[src/rtl/cache_axi_arbiter.sv]
// cache_axi_arbiter: merges ICache and DCache miss/uncached requests onto the
// single request port of the AXI bridge. One transaction is in flight at a time.
// Optional build macro ARB_ROUND_ROBIN_EN: alternate the winner on contention
// instead of fixed DCache priority with a starvation guard.
module cache_axi_arbiter #(
  parameter int STARVE_LIMIT  = 4,
  parameter int AXI_REQ_WIDTH = 2
) (
  input  logic                     clk,
  input  logic                     rst,
  // ICache side (loads only)
  input  logic                     i_req_valid,
  output logic                     i_req_ready,
  input  logic [31:0]              i_addr,
  input  logic                     i_cached,
  output logic                     i_resp_valid,
  output logic [31:0]              i_rdata,
  // DCache side (loads and stores)
  input  logic                     d_req_valid,
  output logic                     d_req_ready,
  input  logic                     d_we,
  input  logic [31:0]              d_addr,
  input  logic [31:0]              d_wdata,
  input  logic [3:0]               d_wstrb,
  input  logic                     d_cached,
  output logic                     d_resp_valid,
  output logic [31:0]              d_rdata,
  // AXI bridge side
  output logic [AXI_REQ_WIDTH-1:0] req,
  output logic [31:0]              ad,
  output logic [31:0]              wword,
  output logic [3:0]               wword_en,
  output logic                     cached,
  input  logic                     ready_to_pipline,
  input  logic                     task_finish,
  input  logic [31:0]              rword
);

  localparam logic [AXI_REQ_WIDTH-1:0] REQ_TO_AXI_NONE = AXI_REQ_WIDTH'(0);
  localparam logic [AXI_REQ_WIDTH-1:0] LOAD_WORD       = AXI_REQ_WIDTH'(1);
  localparam logic [AXI_REQ_WIDTH-1:0] WRITE_WORD      = AXI_REQ_WIDTH'(2);

  typedef enum logic [1:0] {IDLE, ISSUE, WAIT, RESP} state_t;

  state_t      r_state, w_next;
  logic        r_owner;      // 0 = ICache, 1 = DCache
  logic        r_we;
  logic [31:0] r_ad, r_wword, r_i_rdata, r_d_rdata;
  logic [3:0]  r_wstrb;
  logic        r_cached;
  logic        w_grant, w_win_d;

`ifdef ARB_ROUND_ROBIN_EN
  logic r_last_grant;        // 1 = DCache won last; reset to D so I wins first contention

  // Winner selection: on contention, whoever was not granted last
  always_comb begin
    w_win_d = d_req_valid && (!i_req_valid || !r_last_grant);
  end

  // Remember the most recent winner
  always_ff @(posedge clk or posedge rst) begin
    if (rst)          r_last_grant <= 1'b1;
    else if (w_grant) r_last_grant <= w_win_d;
  end
`else
  localparam logic [3:0] LIMIT = 4'(STARVE_LIMIT);
  logic [3:0] r_starve_cnt;

  // Winner selection: DCache first unless ICache has been passed over LIMIT times
  always_comb begin
    w_win_d = d_req_valid && (!i_req_valid || (r_starve_cnt != LIMIT));
  end

  // Count consecutive DCache grants made while ICache was waiting
  always_ff @(posedge clk or posedge rst) begin
    if (rst) begin
      r_starve_cnt <= '0;
    end else if (w_grant) begin
      if (w_win_d && i_req_valid)
        r_starve_cnt <= (r_starve_cnt == LIMIT) ? r_starve_cnt : r_starve_cnt + 4'd1;
      else
        r_starve_cnt <= '0;
    end
  end
`endif

  // Grant only from IDLE with an idle bridge and somebody asking
  always_comb begin
    w_grant = (r_state == IDLE) && ready_to_pipline && (i_req_valid || d_req_valid);
  end

  // State register
  always_ff @(posedge clk or posedge rst) begin
    if (rst) r_state <= IDLE;
    else     r_state <= w_next;
  end

  // Next-state logic; task_finish outside WAIT is ignored
  always_comb begin
    w_next = r_state;
    case (r_state)
      IDLE:    if (w_grant) w_next = ISSUE;
      ISSUE:   w_next = WAIT;
      WAIT:    if (task_finish) w_next = RESP;
      RESP:    w_next = IDLE;
      default: w_next = IDLE;
    endcase
  end

  // Holding registers latched at grant; read data captured on task_finish
  always_ff @(posedge clk or posedge rst) begin
    if (rst) begin
      r_owner   <= 1'b0;
      r_we      <= 1'b0;
      r_ad      <= '0;
      r_wword   <= '0;
      r_wstrb   <= '0;
      r_cached  <= 1'b0;
      r_i_rdata <= '0;
      r_d_rdata <= '0;
    end else begin
      if (w_grant) begin
        r_owner  <= w_win_d;
        r_we     <= w_win_d & d_we;
        r_ad     <= w_win_d ? d_addr   : i_addr;
        r_wword  <= w_win_d ? d_wdata  : '0;
        r_wstrb  <= w_win_d ? d_wstrb  : '0;
        r_cached <= w_win_d ? d_cached : i_cached;
      end
      if (r_state == WAIT && task_finish) begin
        if (r_owner) r_d_rdata <= rword;
        else         r_i_rdata <= rword;
      end
    end
  end

  // Handshake pulses decode from state so reset clears them immediately
  assign i_req_ready  = (r_state == ISSUE) && !r_owner;
  assign d_req_ready  = (r_state == ISSUE) &&  r_owner;
  assign i_resp_valid = (r_state == RESP)  && !r_owner;
  assign d_resp_valid = (r_state == RESP)  &&  r_owner;
  assign i_rdata      = r_i_rdata;
  assign d_rdata      = r_d_rdata;

  // Bridge port: request is a one-cycle strobe, fields held until next grant
  assign req      = (r_state != ISSUE) ? REQ_TO_AXI_NONE : (r_we ? WRITE_WORD : LOAD_WORD);
  assign ad       = r_ad;
  assign wword    = r_wword;
  assign wword_en = r_wstrb;
  assign cached   = r_cached;

endmodule

[config.mk]
export PLATFORM = asap7
export DESIGN_NAME = cache_axi_arbiter
export DESIGN_NICKNAME = d
export VERILOG_FILES = /design/src/rtl/cache_axi_arbiter.sv
export SDC_FILE = /design/constraint.sdc
export NUM_CORES = 1
export LEC_CHECK = 0
export ABC_AREA = 0
export BUFFER_PORTS_ARGS = -buffer_cell BUFx2_ASAP7_75t_R
export CAP_MARGIN = 30
export CORE_MARGIN = 1
export CORE_UTILIZATION = 56
export CORNER = WC
export DETAILED_ROUTE_END_ITERATION = 7
export HOLD_SLACK_MARGIN = 2.0
export PLACE_DENSITY = 0.9
export REMOVE_ABC_BUFFERS = 1
export SLEW_MARGIN = 20
export SYNTH_ARGS = -nofsm -noshare
export SYNTH_HDL_FRONTEND = slang
export SYNTH_SLANG_ARGS = --single-unit
[constraint.sdc]
# times in ps, capacitances in fF
create_clock -name clk -period 1840 [get_ports clk]
set_input_delay 184 -clock clk [delete_from_list [all_inputs] [get_ports clk]]
set_output_delay 184 -clock clk [all_outputs]
set_load 2 [all_outputs]
; ---- Word level (Yosys, flattened, before mapping)
; Cells that the tools add are included.
[classes]
bitwise_logic = 2
n_mux = 11
eq_ne = 9
addsub = 1
reduce_logical = 18
[ops]
columns = cell, n
row1 = 2-to-1 mux 32 bit, 2
row2 = 2-to-1 mux 4 bit, 3
row3 = logical AND 1 bit, 9
row4 = 2-to-1 mux 2 bit, 4
row5 = case mux 2 bit (4 select lines), 1
row6 = AND reduction 2 bit, 4
row7 = "inequality test 2 bit, second input constant", 3
row8 = "adder 4 x 1 -> 4 bit, second input constant", 1
row9 = "equality test 2 bit, second input constant", 2
row10 = "equality test 4 x 3 -> 1 bit, second input constant", 1
row11 = "inequality test 4 x 3 -> 1 bit, second input constant", 1
row12 = "equality test 2 x 1 -> 1 bit, second input constant", 1
row13 = logical NOT 1 bit, 2
row14 = logical NOT 2 bit, 1
row15 = logical OR 1 bit, 2
row16 = "inequality test 2 x 1 -> 1 bit, second input constant", 1
row17 = AND 1 bit, 1
row18 = 2-to-1 mux 1 bit, 1
row19 = inverter 1 bit, 1
[totals]
wordCells = 51
reg_bits = 141
inputBits = 141

; ---- Depth between registers and ports, before layout
; Gate-level depths: netlist of the first run.
[depth]
word_depth = 6
depth_mapped = 6

; ---- Least setup slack after synthesis of the first run
; No wires, ideal clock.
[synth_timing]
path_kind = input-to-reg
startpoint = input port ready_to_pipline
endpoint = register r_wword[10] (netlist: wword[10])
cell_stages = 5
path_slack_ps = 1401.7
setup_ps = 34.8
arrival_ps = 403.5
required_time_ps = 1805.2
n_path_buf = 2
cell_sequence = OA211x2 -> NAND2x2 -> BUFx4f -> BUFx2 -> AO21x1
[synth_via]
elab_chain_len = 2
[synth_rtl]
columns = element, line
row1 = "start, declared", 34  ; input logic ready_to_pipline,
row2 = logical AND 1 bit (2 in series), 90  ; w_grant = (r_state == IDLE) && ready_to_pipline && (i_req_valid || d_req_valid);
row3 = "end signal, assigned", 127  ; r_wword <= w_win_d ? d_wdata : '0;
row4 = "end, declared", 48  ; logic [31:0] r_ad, r_wword, r_i_rdata, r_d_rdata;
; Every way passes these cells.
; A chain may end at the register's enable or synchronous reset.

; ---- Worst setup path in the final report of the first run
[layout_timing]
startpoint = input port d_req_valid
endpoint = register r_wword[6] (netlist: wword[6])
[layout_via]
elab_chain_len = 2
word_cells_on_any_way = 4
classes_between = mux (1) / reduce/logical (3)
[layout_rtl]
columns = element, line
row1 = "start, declared", 19  ; input logic d_req_valid,
row2 = logical AND 1 bit or logical OR 1 bit (tied branches), "72, 90"
row3 = 2-to-1 mux 32 bit or logical AND 1 bit (tied branches), "127, 90"
; Parallel ways exist; a longest one is shown, timed or not.

==> qor.yml, run 1 <==
result_of_the_run: "finished, final reports clean"
critPathTopFamily: "buffers and inverters"
final.period_utilization_pct: 34.05
dp_hpwl_mm: 1.813
ios: 280
die_x_um: 15.50
grt_first_pass_wirelength_mm: 3.735
final_std_cell_area_no_fill_um2: 135.3
most_frequent_standard_cell_in_the_layout_excluding_fill_and_tap_cells: "BUFx2"
rr_worst_depth: 5
h_tree_depth: 4
unrepaired_setup_endpoints_after_global_routing: "false"
timing.fmax_mhz: 1596
worstSetupStartpoint: "d_req_valid"
grt.total_usage_pct: 12.06
first_iter_violations: 145
ant_nets: 0
worst-endpoint-arrival_ps: 708
vias_per_cell: 6.520
grt_overflow_total: 0
dieArea_um2: 240.1
m3WireLength_mm: 1.083
gpl.final_weighted_congestion: 0.5956
critPathMaxStageDelay_ps: 87
synth_cell_types: 24
final.min_clock_period_ps: 626.6
report.power.total_uw: 368.1
cap_violations: 0
rrSetupSlack_ps: 1254
ctsHoldBuffers: 0
num_rows: 49
dr_total_vias: 7974
numPlacedInstances: 1185
hold_path.class: "in -> async"
cts_tree: "done"
cp_cell_sequence: "BUFx3 -> OA211x2 -> AND2x2 -> BUFx2 -> BUFx10 -> BUFx10 -> AND4x1 -> AO21x1"
core_area_um2: 177.9
finalHoldViolCount: 0
layout_cell_share_with_drive_strength_beyond_1_pct: 36.00
number_of_setup_violations_in_the_final_report: 0
drc: 0
critical_path.startpoint_type: "input pin"
cp_num_buf_inv: 4
cellLeakagePower_uw: 1.271
worst-path-max-fanout: 38
cts.repair_timing.setup_buffer_count: 0
placed_area_um2: 127.8
grt_start_max_net_pins: 72
nNetsFinal: 1253
initial_utilization_pct: 57.34
finalMaxSlewViolations: 0
die_h_um: 15.50
placement.io_buffers: 279
route.detailed.wl_per_inst_um: 1.978
worst_ep_required_time_ps: 1921
wl_mm: 2.419
first_global_vias: 7397
routedLengthm2_um: 776
synth-seq-area-share_pct: 52.40
peak_supply_drop_uv: 925.1
clock-skew-final_ps: 7.272
clock_latency_of_the_later_clocked_register_in_the_worst_skew_pair_ps: 122
postSynthRegisterBits: 141
routed-wl-m4_um: 437
worstReg2RegStart: "r_state[0]"
critical-path-slowest-cell: "AND2x2"
reg2reg_to: "ad[27]"
yosys_warnings: 1
cts_buffer_depth: 2
cts.root.buffer_cell: "BUFx4"
num_antenna_cells: 0
syn-instance-count: 711
ctsResizeCount: 0
setup_total_neg_slack_ps: 0
setup.worst_path.end_class: "flop"
firstDrtPassIters: 4
syn-cell-area_um2: 102.0
synth.avg_cell_area_um2: 0.1435
worst-slew-pin-transition_ps: 251.2
pwr_per_cell_area_nw_per_um2: 2721
area_growth_syn_to_layout_pct: 32.62
fin_cells: 1223
slew_headroom_pct: 21.51
cts_inserted_buffers: 17
hold-worst-slack_ps: 75.63
layout_fillers: 842
worst-setup-path-type: "in -> reg"
commonest_non_fill_non_tap_cells_in_the_layout: "282 x BUFx2, 177 x INVx1, 141 x DFFASRHQNx1, 141 x TIEHIx1, 70 x AND4x1"
clkSlewWorstSetupHoldPaths_ps: 22
cpMostUsedCell: "BUFx10"
cts.sinks: 141
==> area by class of cell <==
type | instances | area (um^2) | area share [%]
tap | 98 | 2.858 | 2.113
sequential | 141 | 53.45 | 39.51
multi-input combinational | 335 | 35.65 | 26.35
timing repair buffer | 298 | 23.53 | 17.40
inverter | 178 | 7.829 | 5.788
clock buffer | 23 | 4.534 | 3.352
clock inverter | 9 | 1.254 | 0.9269
tie | 141 | 6.167 | 4.559
==> flip-flops by register name, summed over array words and instances (netlist names) <==
signal,count
ad,32
d_rdata,32
i_rdata,32
wword,32
r_starve_cnt,4
wword_en,4
r_state,2
cached,1
r_owner,1
r_we,1
==> cell families after synthesis <==
group | after synthesis | synth area share, %
flops | 141 | 52.40
xor+xnor | 1 | 0.1572
other cells | 1 | 0.04288
buf+inv | 234 | 12.61
compound gates | 144 | 17.28
simple gates | 190 | 17.51
==> worst max path at each step <==
stage | endpoint | slack (ps) | cells after the start
finish | wword[6] | 1213 | 8
global route | wword[6] | 1214 | 8
CTS | wword[6] | 1242 | 8
detailed placement | ad[27] | 1122 | 6
global placement | wword_en[1] | 1112 | 6
floorplan | ad[0] | 984 | 1
==> Yosys cell counts <==
cell         count  area share (%)
AO32x1           3            0.34
AND3x1           7            0.60
DFFASRHQNx1    141              52
OR4x1            3            0.30
AO21x1          42             3.6
NAND2x2          3            0.43
INVx1          178             7.6
OA21x2          64             6.4
AND2x2           3            0.26
NOR2x1          35             3.0
AND4x1          70             7.0
BUFx6f           2            0.29
NAND2x1         65             5.6
BUFx12f          3            0.77
BUFx4f           1            0.11
OR2x2            1           0.086
TIEHIx1          1           0.043
AOI221x1        33             6.6
BUFx3           16             1.4
OA211x2          1            0.11
XOR2x2           1            0.16
OR3x1            3            0.26
OA31x2           1            0.21
BUFx2           34             2.4
==> per-layer routing <==
layer	share of wire (%)	global-route usage, %	vias up
M3	45	22.11	737
M5	5.0	4.437	4
M4	18	7.614	131
M7	0	0	-
M1	-	-	2944
M6	0	0	0
M2	32	25.85	4158
==> power by group <==
part,internal (uW),switching (uW)
registers,120,21.5
clock network,42.0,28.6
logic,75.6,79.1
total,238,129
==> metrics by stage <==
stage | worst slack [ps] | util [%]
2_1_floorplan | 983.5 | -
3_3_place_gp | 1112 | 71.41
3_5_place_dp | 1122 | 71.84
4_1_cts | 1242 | 75.09
5_1_grt | 1214 | 76.04
6_report | 1213 | 76.04
(Power assumes the default switching activity.)
==> inputs of run 2 (changes only) <==
Settings changed: CORE_UTILIZATION 56 to 52, PLACE_DENSITY 0.9 to 0.85.
Clock period 1840 ps to 620 ps, I/O delays scaled along.
==> run 2 against run 1 <==
- first-iteration DRC count is 60% higher
- clock skew rose by 0.69 ps
- critical path depth decreased by 2
- final area rose by 8.4%
- non-clock buffer count grew 176
- total power increased to 3.0 times the previous value
- global-route usage grew 0.87 points
- sequential share of layout area shrank 3.0 points
- count of clock-buffer cells in the layout is 3 lower
- clock power grew to 2.7 times the previous value
- die area up 6.7%
- setup slack lost 1100 ps
==> qor.yml, run 2 (same netlist as run 1, synthesis figures left out) <==
cellLeakagePower_uw: 1.401
area_growth_syn_to_layout_pct: 43.71
worst-setup-path-type: "reg -> reg"
ctsResizeCount: 0
pwr_per_cell_area_nw_per_um2: 7475
cp_cell_sequence: "OA211x2 -> NAND2x2 -> BUFx6f -> NOR2x1 -> AOI221x1 -> BUFx2"
cts_tree: "done"
rrSetupSlack_ps: 122
worstReg2RegStart: "r_state[0]"
hold-worst-slack_ps: 6.540
ios: 280
core_area_um2: 191.8
dieArea_um2: 256.2
rr_worst_depth: 6
clock-skew-final_ps: 7.960
number_of_setup_violations_in_the_final_report: 0
first_global_vias: 8518
critPathMaxStageDelay_ps: 112
commonest_non_fill_non_tap_cells_in_the_layout: "461 x BUFx2, 177 x INVx1, 141 x DFFASRHQNx1, 141 x TIEHIx1, 70 x AND4x1"
worst_hold_path_depth: 4
cts.root.buffer_cell: "BUFx4"
wl_mm: 2.801
finalMaxSlewViolations: 0
die_h_um: 16.01
finalHoldViolCount: 0
num_antenna_cells: 0
critical_path.startpoint_type: "flop"
drc: 0
peak_supply_drop_uv: 2604
setup.worst_path.end_class: "flop"
most_frequent_standard_cell_in_the_layout_excluding_fill_and_tap_cells: "BUFx2"
final.period_utilization_pct: 80.37
cap_violations: 0
hold_path.class: "in -> reg"
first_iter_violations: 232
cts.sinks: 141
vias_per_cell: 6.467
grt_overflow_total: 0
grt.total_usage_pct: 12.92
reg2reg_to: "ad[2]"
critical-path-slowest-cell: "DFFASRHQNx1"
initial_utilization_pct: 53.17
route.detailed.wl_per_inst_um: 1.996
final.min_clock_period_ps: 498.3
result_of_the_run: "finished, final reports clean"
ant_nets: 0
dp_hpwl_mm: 1.811
layout_cell_share_with_drive_strength_beyond_1_pct: 44.66
gpl.final_weighted_congestion: 0.5849
num_rows: 51
nNetsFinal: 1429
worst-endpoint-arrival_ps: 589
finalWorstSetupSlack_ps: 121.7
clkSlewWorstSetupHoldPaths_ps: 23
clock_latency_of_the_later_clocked_register_in_the_worst_skew_pair_ps: 122
dr_total_vias: 9073
timing.fmax_mhz: 2007
worst-path-max-fanout: 25
worst_ep_required_time_ps: 711
detailedPlace.worstSlack_ps: 137.5
h_tree_depth: 4
unrepaired_setup_endpoints_after_global_routing: "false"
worst-slew-pin-transition_ps: 208.7
die_x_um: 16.01
min_to: "ad[12]"
placement.io_buffers: 279
grt_first_pass_wirelength_mm: 4.316
layout_fillers: 812
cts_inserted_buffers: 17
report.power.total_uw: 1096
slew_headroom_pct: 34.79
grt_start_max_net_pins: 72
firstDrtPassIters: 5
hp-start: "i_addr[12]"
cts_buffer_depth: 2
[run 2: through the flow]
stage	setup TNS, ps	instance area (um^2)	util [%]	std cells
5_1_grt	0	146.6	76.41	1403
3_5_place_dp	0	128.5	66.96	1194
6_report	0	146.6	76.41	1403
2_1_floorplan	-20737	103.1	-	795
4_1_cts	0	145.0	75.57	1387
3_3_place_gp	0	128.5	66.96	1194
[run 2: area by class of cell]
type                            count  area [um^2]  share of cell area, %
Sequential cell                   141        53.45                  36.46
Timing Repair Buffer              474        35.74                  24.38
Multi-Input combinational cell    335        35.65                  24.32
Inverter                          178        7.829                  5.341
Tie cell                          141        6.167                  4.207
Clock buffer                       20        3.689                  2.516
Tap cell                          102        2.974                  2.029
Clock inverter                     12        1.094                 0.7460
[run 2: how the worst max path moves through the flow]
stage	endpoint	cells after the start	start
finish	ad[2]	6	r_state[0]
global placement	wword[4]	6	d_req_valid
global route	ad[2]	6	r_state[0]
floorplan	ad[0]	1	rst
detailed placement	wword[12]	6	d_req_valid
CTS	ad[2]	6	r_state[0]
[run 2: report_power, final]
part	internal (uW)	switching, uW	leakage [uW]
Combinational	236	245	0.951
Clock	104	87.9	0.0928
Sequential	356	66.2	0.357
Total	695	399	1.40
[run 2: worst max-delay path, delay by kind of cell, from the launching register on]
kind | cells | cell delay, ps
AOI/OAI and AO/OA | 2 | 107
buffers and inverters | 2 | 115
DFF | 1 | 112
and+or+nand+nor | 2 | 122
[run 2: what timing repair did]
item,CTS,global route
setup buffers,0,0
endpoints found under the hold margin,147,37
hold buffers,161,14
[run 2: metal layers]
metal,vias to the layer above,global-route usage [%],routed length [um]
M1,3296,-,-
M7,-,0,0
M6,0,0,0
M2,4746,27.56,888
M5,0,4.348,130
M3,890,24.89,1325
M4,141,7.077,457
==> inputs of run 3 (changes only) <==
Settings changed: CORE_UTILIZATION 52 to 47, PLACE_DENSITY 0.85 to 0.81.
Clock period 620 ps to 450 ps, I/O delays scaled along.
==> run 3 against run 2 <==
- first-iteration DRC count fell by 53%
- sequential power rose by 36%
- clock power rose by 32%
- register-to-register slack got worse by 110 ps
- critical path depth did not move
- sequential share of layout area fell by 1.3 points
- fmax rose by 15%
- die area rose by 9.3%
- final cell count rose by 5.8%
- final area rose by 3.6%
- critical endpoint is now ad[31]
- largest power group unchanged
==> qor.yml, run 3 (same netlist as run 1, synthesis figures left out) <==
die_h_um: 16.73
worst_hold_path_depth: 5
dieArea_um2: 279.9
clkSlewWorstSetupHoldPaths_ps: 21
cts_buffer_depth: 2
cts_tree: "done"
placement.io_buffers: 279
first_global_vias: 9024
hold_path.class: "in -> reg"
p_comb_share_pct: 46.2
switching_share_pct: 35.73
cts.root.buffer_cell: "BUFx4"
nNetsFinal: 1508
final.min_clock_period_ps: 433.9
power_frac_clock_pct: 16.5
result_of_the_run: "finished, final reports clean"
numPlacedInstances: 1213
pwr_per_cell_area_nw_per_um2: 10170
grt_first_pass_wirelength_mm: 4.552
clock_latency_of_the_later_clocked_register_in_the_worst_skew_pair_ps: 121
die_x_um: 16.73
ios: 280
route.detailed.wl_per_inst_um: 1.932
num_antenna_cells: 0
num_rows: 54
worst-endpoint-arrival_ps: 523
drc: 0
setup.worst_path.end_class: "flop"
worst-slew-pin-transition_ps: 209.4
finalHoldViolCount: 0
cellLeakagePower_uw: 1.466
initial_utilization_pct: 47.63
switching_power_of_the_nets_uw: 551.7
commonest_non_fill_non_tap_cells_in_the_layout: "535 x BUFx2, 177 x INVx1, 141 x DFFASRHQNx1, 141 x TIEHIx1, 70 x AND4x1"
unrepaired_setup_endpoints_after_global_routing: "false"
p_int_uw: 991.1
clock-skew-final_ps: 7.859
h_tree_depth: 4
dp_hpwl_mm: 1.848
layout_cell_share_with_drive_strength_beyond_1_pct: 47.71
worst-setup-path-type: "reg -> reg"
cts.sinks: 141
slew_headroom_pct: 34.57
timing.fmax_mhz: 2305
final.period_utilization_pct: 96.43
worst-path-max-fanout: 46
dr_total_vias: 9450
first_iter_violations: 108
most_frequent_standard_cell_in_the_layout_excluding_fill_and_tap_cells: "BUFx2"
critical_path.startpoint_type: "flop"
cts_inserted_buffers: 17
peak_supply_drop_uv: 3562
seq_power_share_pct: 37.4
area_growth_syn_to_layout_pct: 48.88
vias_per_cell: 6.364
wl_mm: 2.869
number_of_setup_violations_in_the_final_report: 0
core_area_um2: 214.2
fin_cells: 1485
finalMaxSlewViolations: 0
rr_worst_depth: 6
grt_overflow_total: 0
final_std_cell_area_no_fill_um2: 151.9
firstDrtPassIters: 3
ant_nets: 0
gpl.final_weighted_congestion: 0.5689
grt_start_max_net_pins: 74
placed_area_um2: 129.6
worst_ep_required_time_ps: 539
cap_violations: 0
grt.total_usage_pct: 12.45
-- run 3: timing repair --
item,in CTS,in global routing
hold buffers,240,0
resized for setup,0,1
hold endpoints to repair,185,0
setup buffers,0,3
endpoints found under the setup margin,0,14
-- run 3: area by class of cell --
type / instances / area [um^2]
Inverter: 178 / 7.829
Clock buffer: 20 / 3.718
Fill cell: 942 / 62.29
Tie cell: 141 / 6.167
Timing Repair Buffer: 553 / 41.10
Tap cell: 108 / 3.149
Multi-Input combinational cell: 335 / 35.65
Clock inverter: 9 / 0.8019
Sequential cell: 141 / 53.45
-- run 3: critical path, stage by stage, from the launching register on --
cell and delay [ps]:
DFFASRHQNx1 100, INVx1 32, OR4x1 82, BUFx6f 61, AND4x1 50, AOI221x1 30
BUFx2 36
-- run 3: routing by layer --
| metal | track usage (%) | wire length (um) |
|---|---|---|
| M2 | 26.72 | 914 |
| M4 | 6.119 | 460 |
| M7 | 0 | 0 |
| M5 | 3.284 | 100 |
| M6 | 0 | 0 |
| M3 | 25.14 | 1393 |
-- run 3: path summary, 6_finish.rpt --
check / startpoint / to / slack, ps
min in group asynchronous: rst / d_rdata[3] / 25
worst max register to register: r_starve_cnt[1] / ad[31] / 16
worst max-delay path: r_starve_cnt[1] / ad[31] / 16
worst min register to register: wword[16] / wword[16] / 102
worst min-delay path: task_finish / r_state[0] / 11
max in group asynchronous: rst / d_rdata[23] / 250
-- run 3: power by group through the flow --
stage	registers [uW]	logic, uW	clock network [uW]
4_1_cts	576	699	257
6_report	577	713	254
5_1_grt	584	746	267
2_1_floorplan	572	428	0
3_5_place_dp	579	639	0
3_3_place_gp	579	630	0
-- run 3: through the flow --
| step | TNS (ps) | setup WS (ps) | total power (uW) | hold slack [ps] | util [%] |
|---|---|---|---|---|---|
| 2_1_floorplan | -64476 | -274.0 | 999.8 | 59.85 | - |
| 3_3_place_gp | 0 | 55.20 | 1209 | 87.37 | 60.51 |
| 3_5_place_dp | 0 | 47.44 | 1218 | 87.53 | 60.51 |
| 4_1_cts | 0 | 2.271 | 1532 | 3.457 | 70.79 |
| 5_1_grt | 0 | 7.214 | 1597 | 4.433 | 70.91 |
| 6_report | 0 | 16.07 | 1544 | 10.75 | 70.91 |
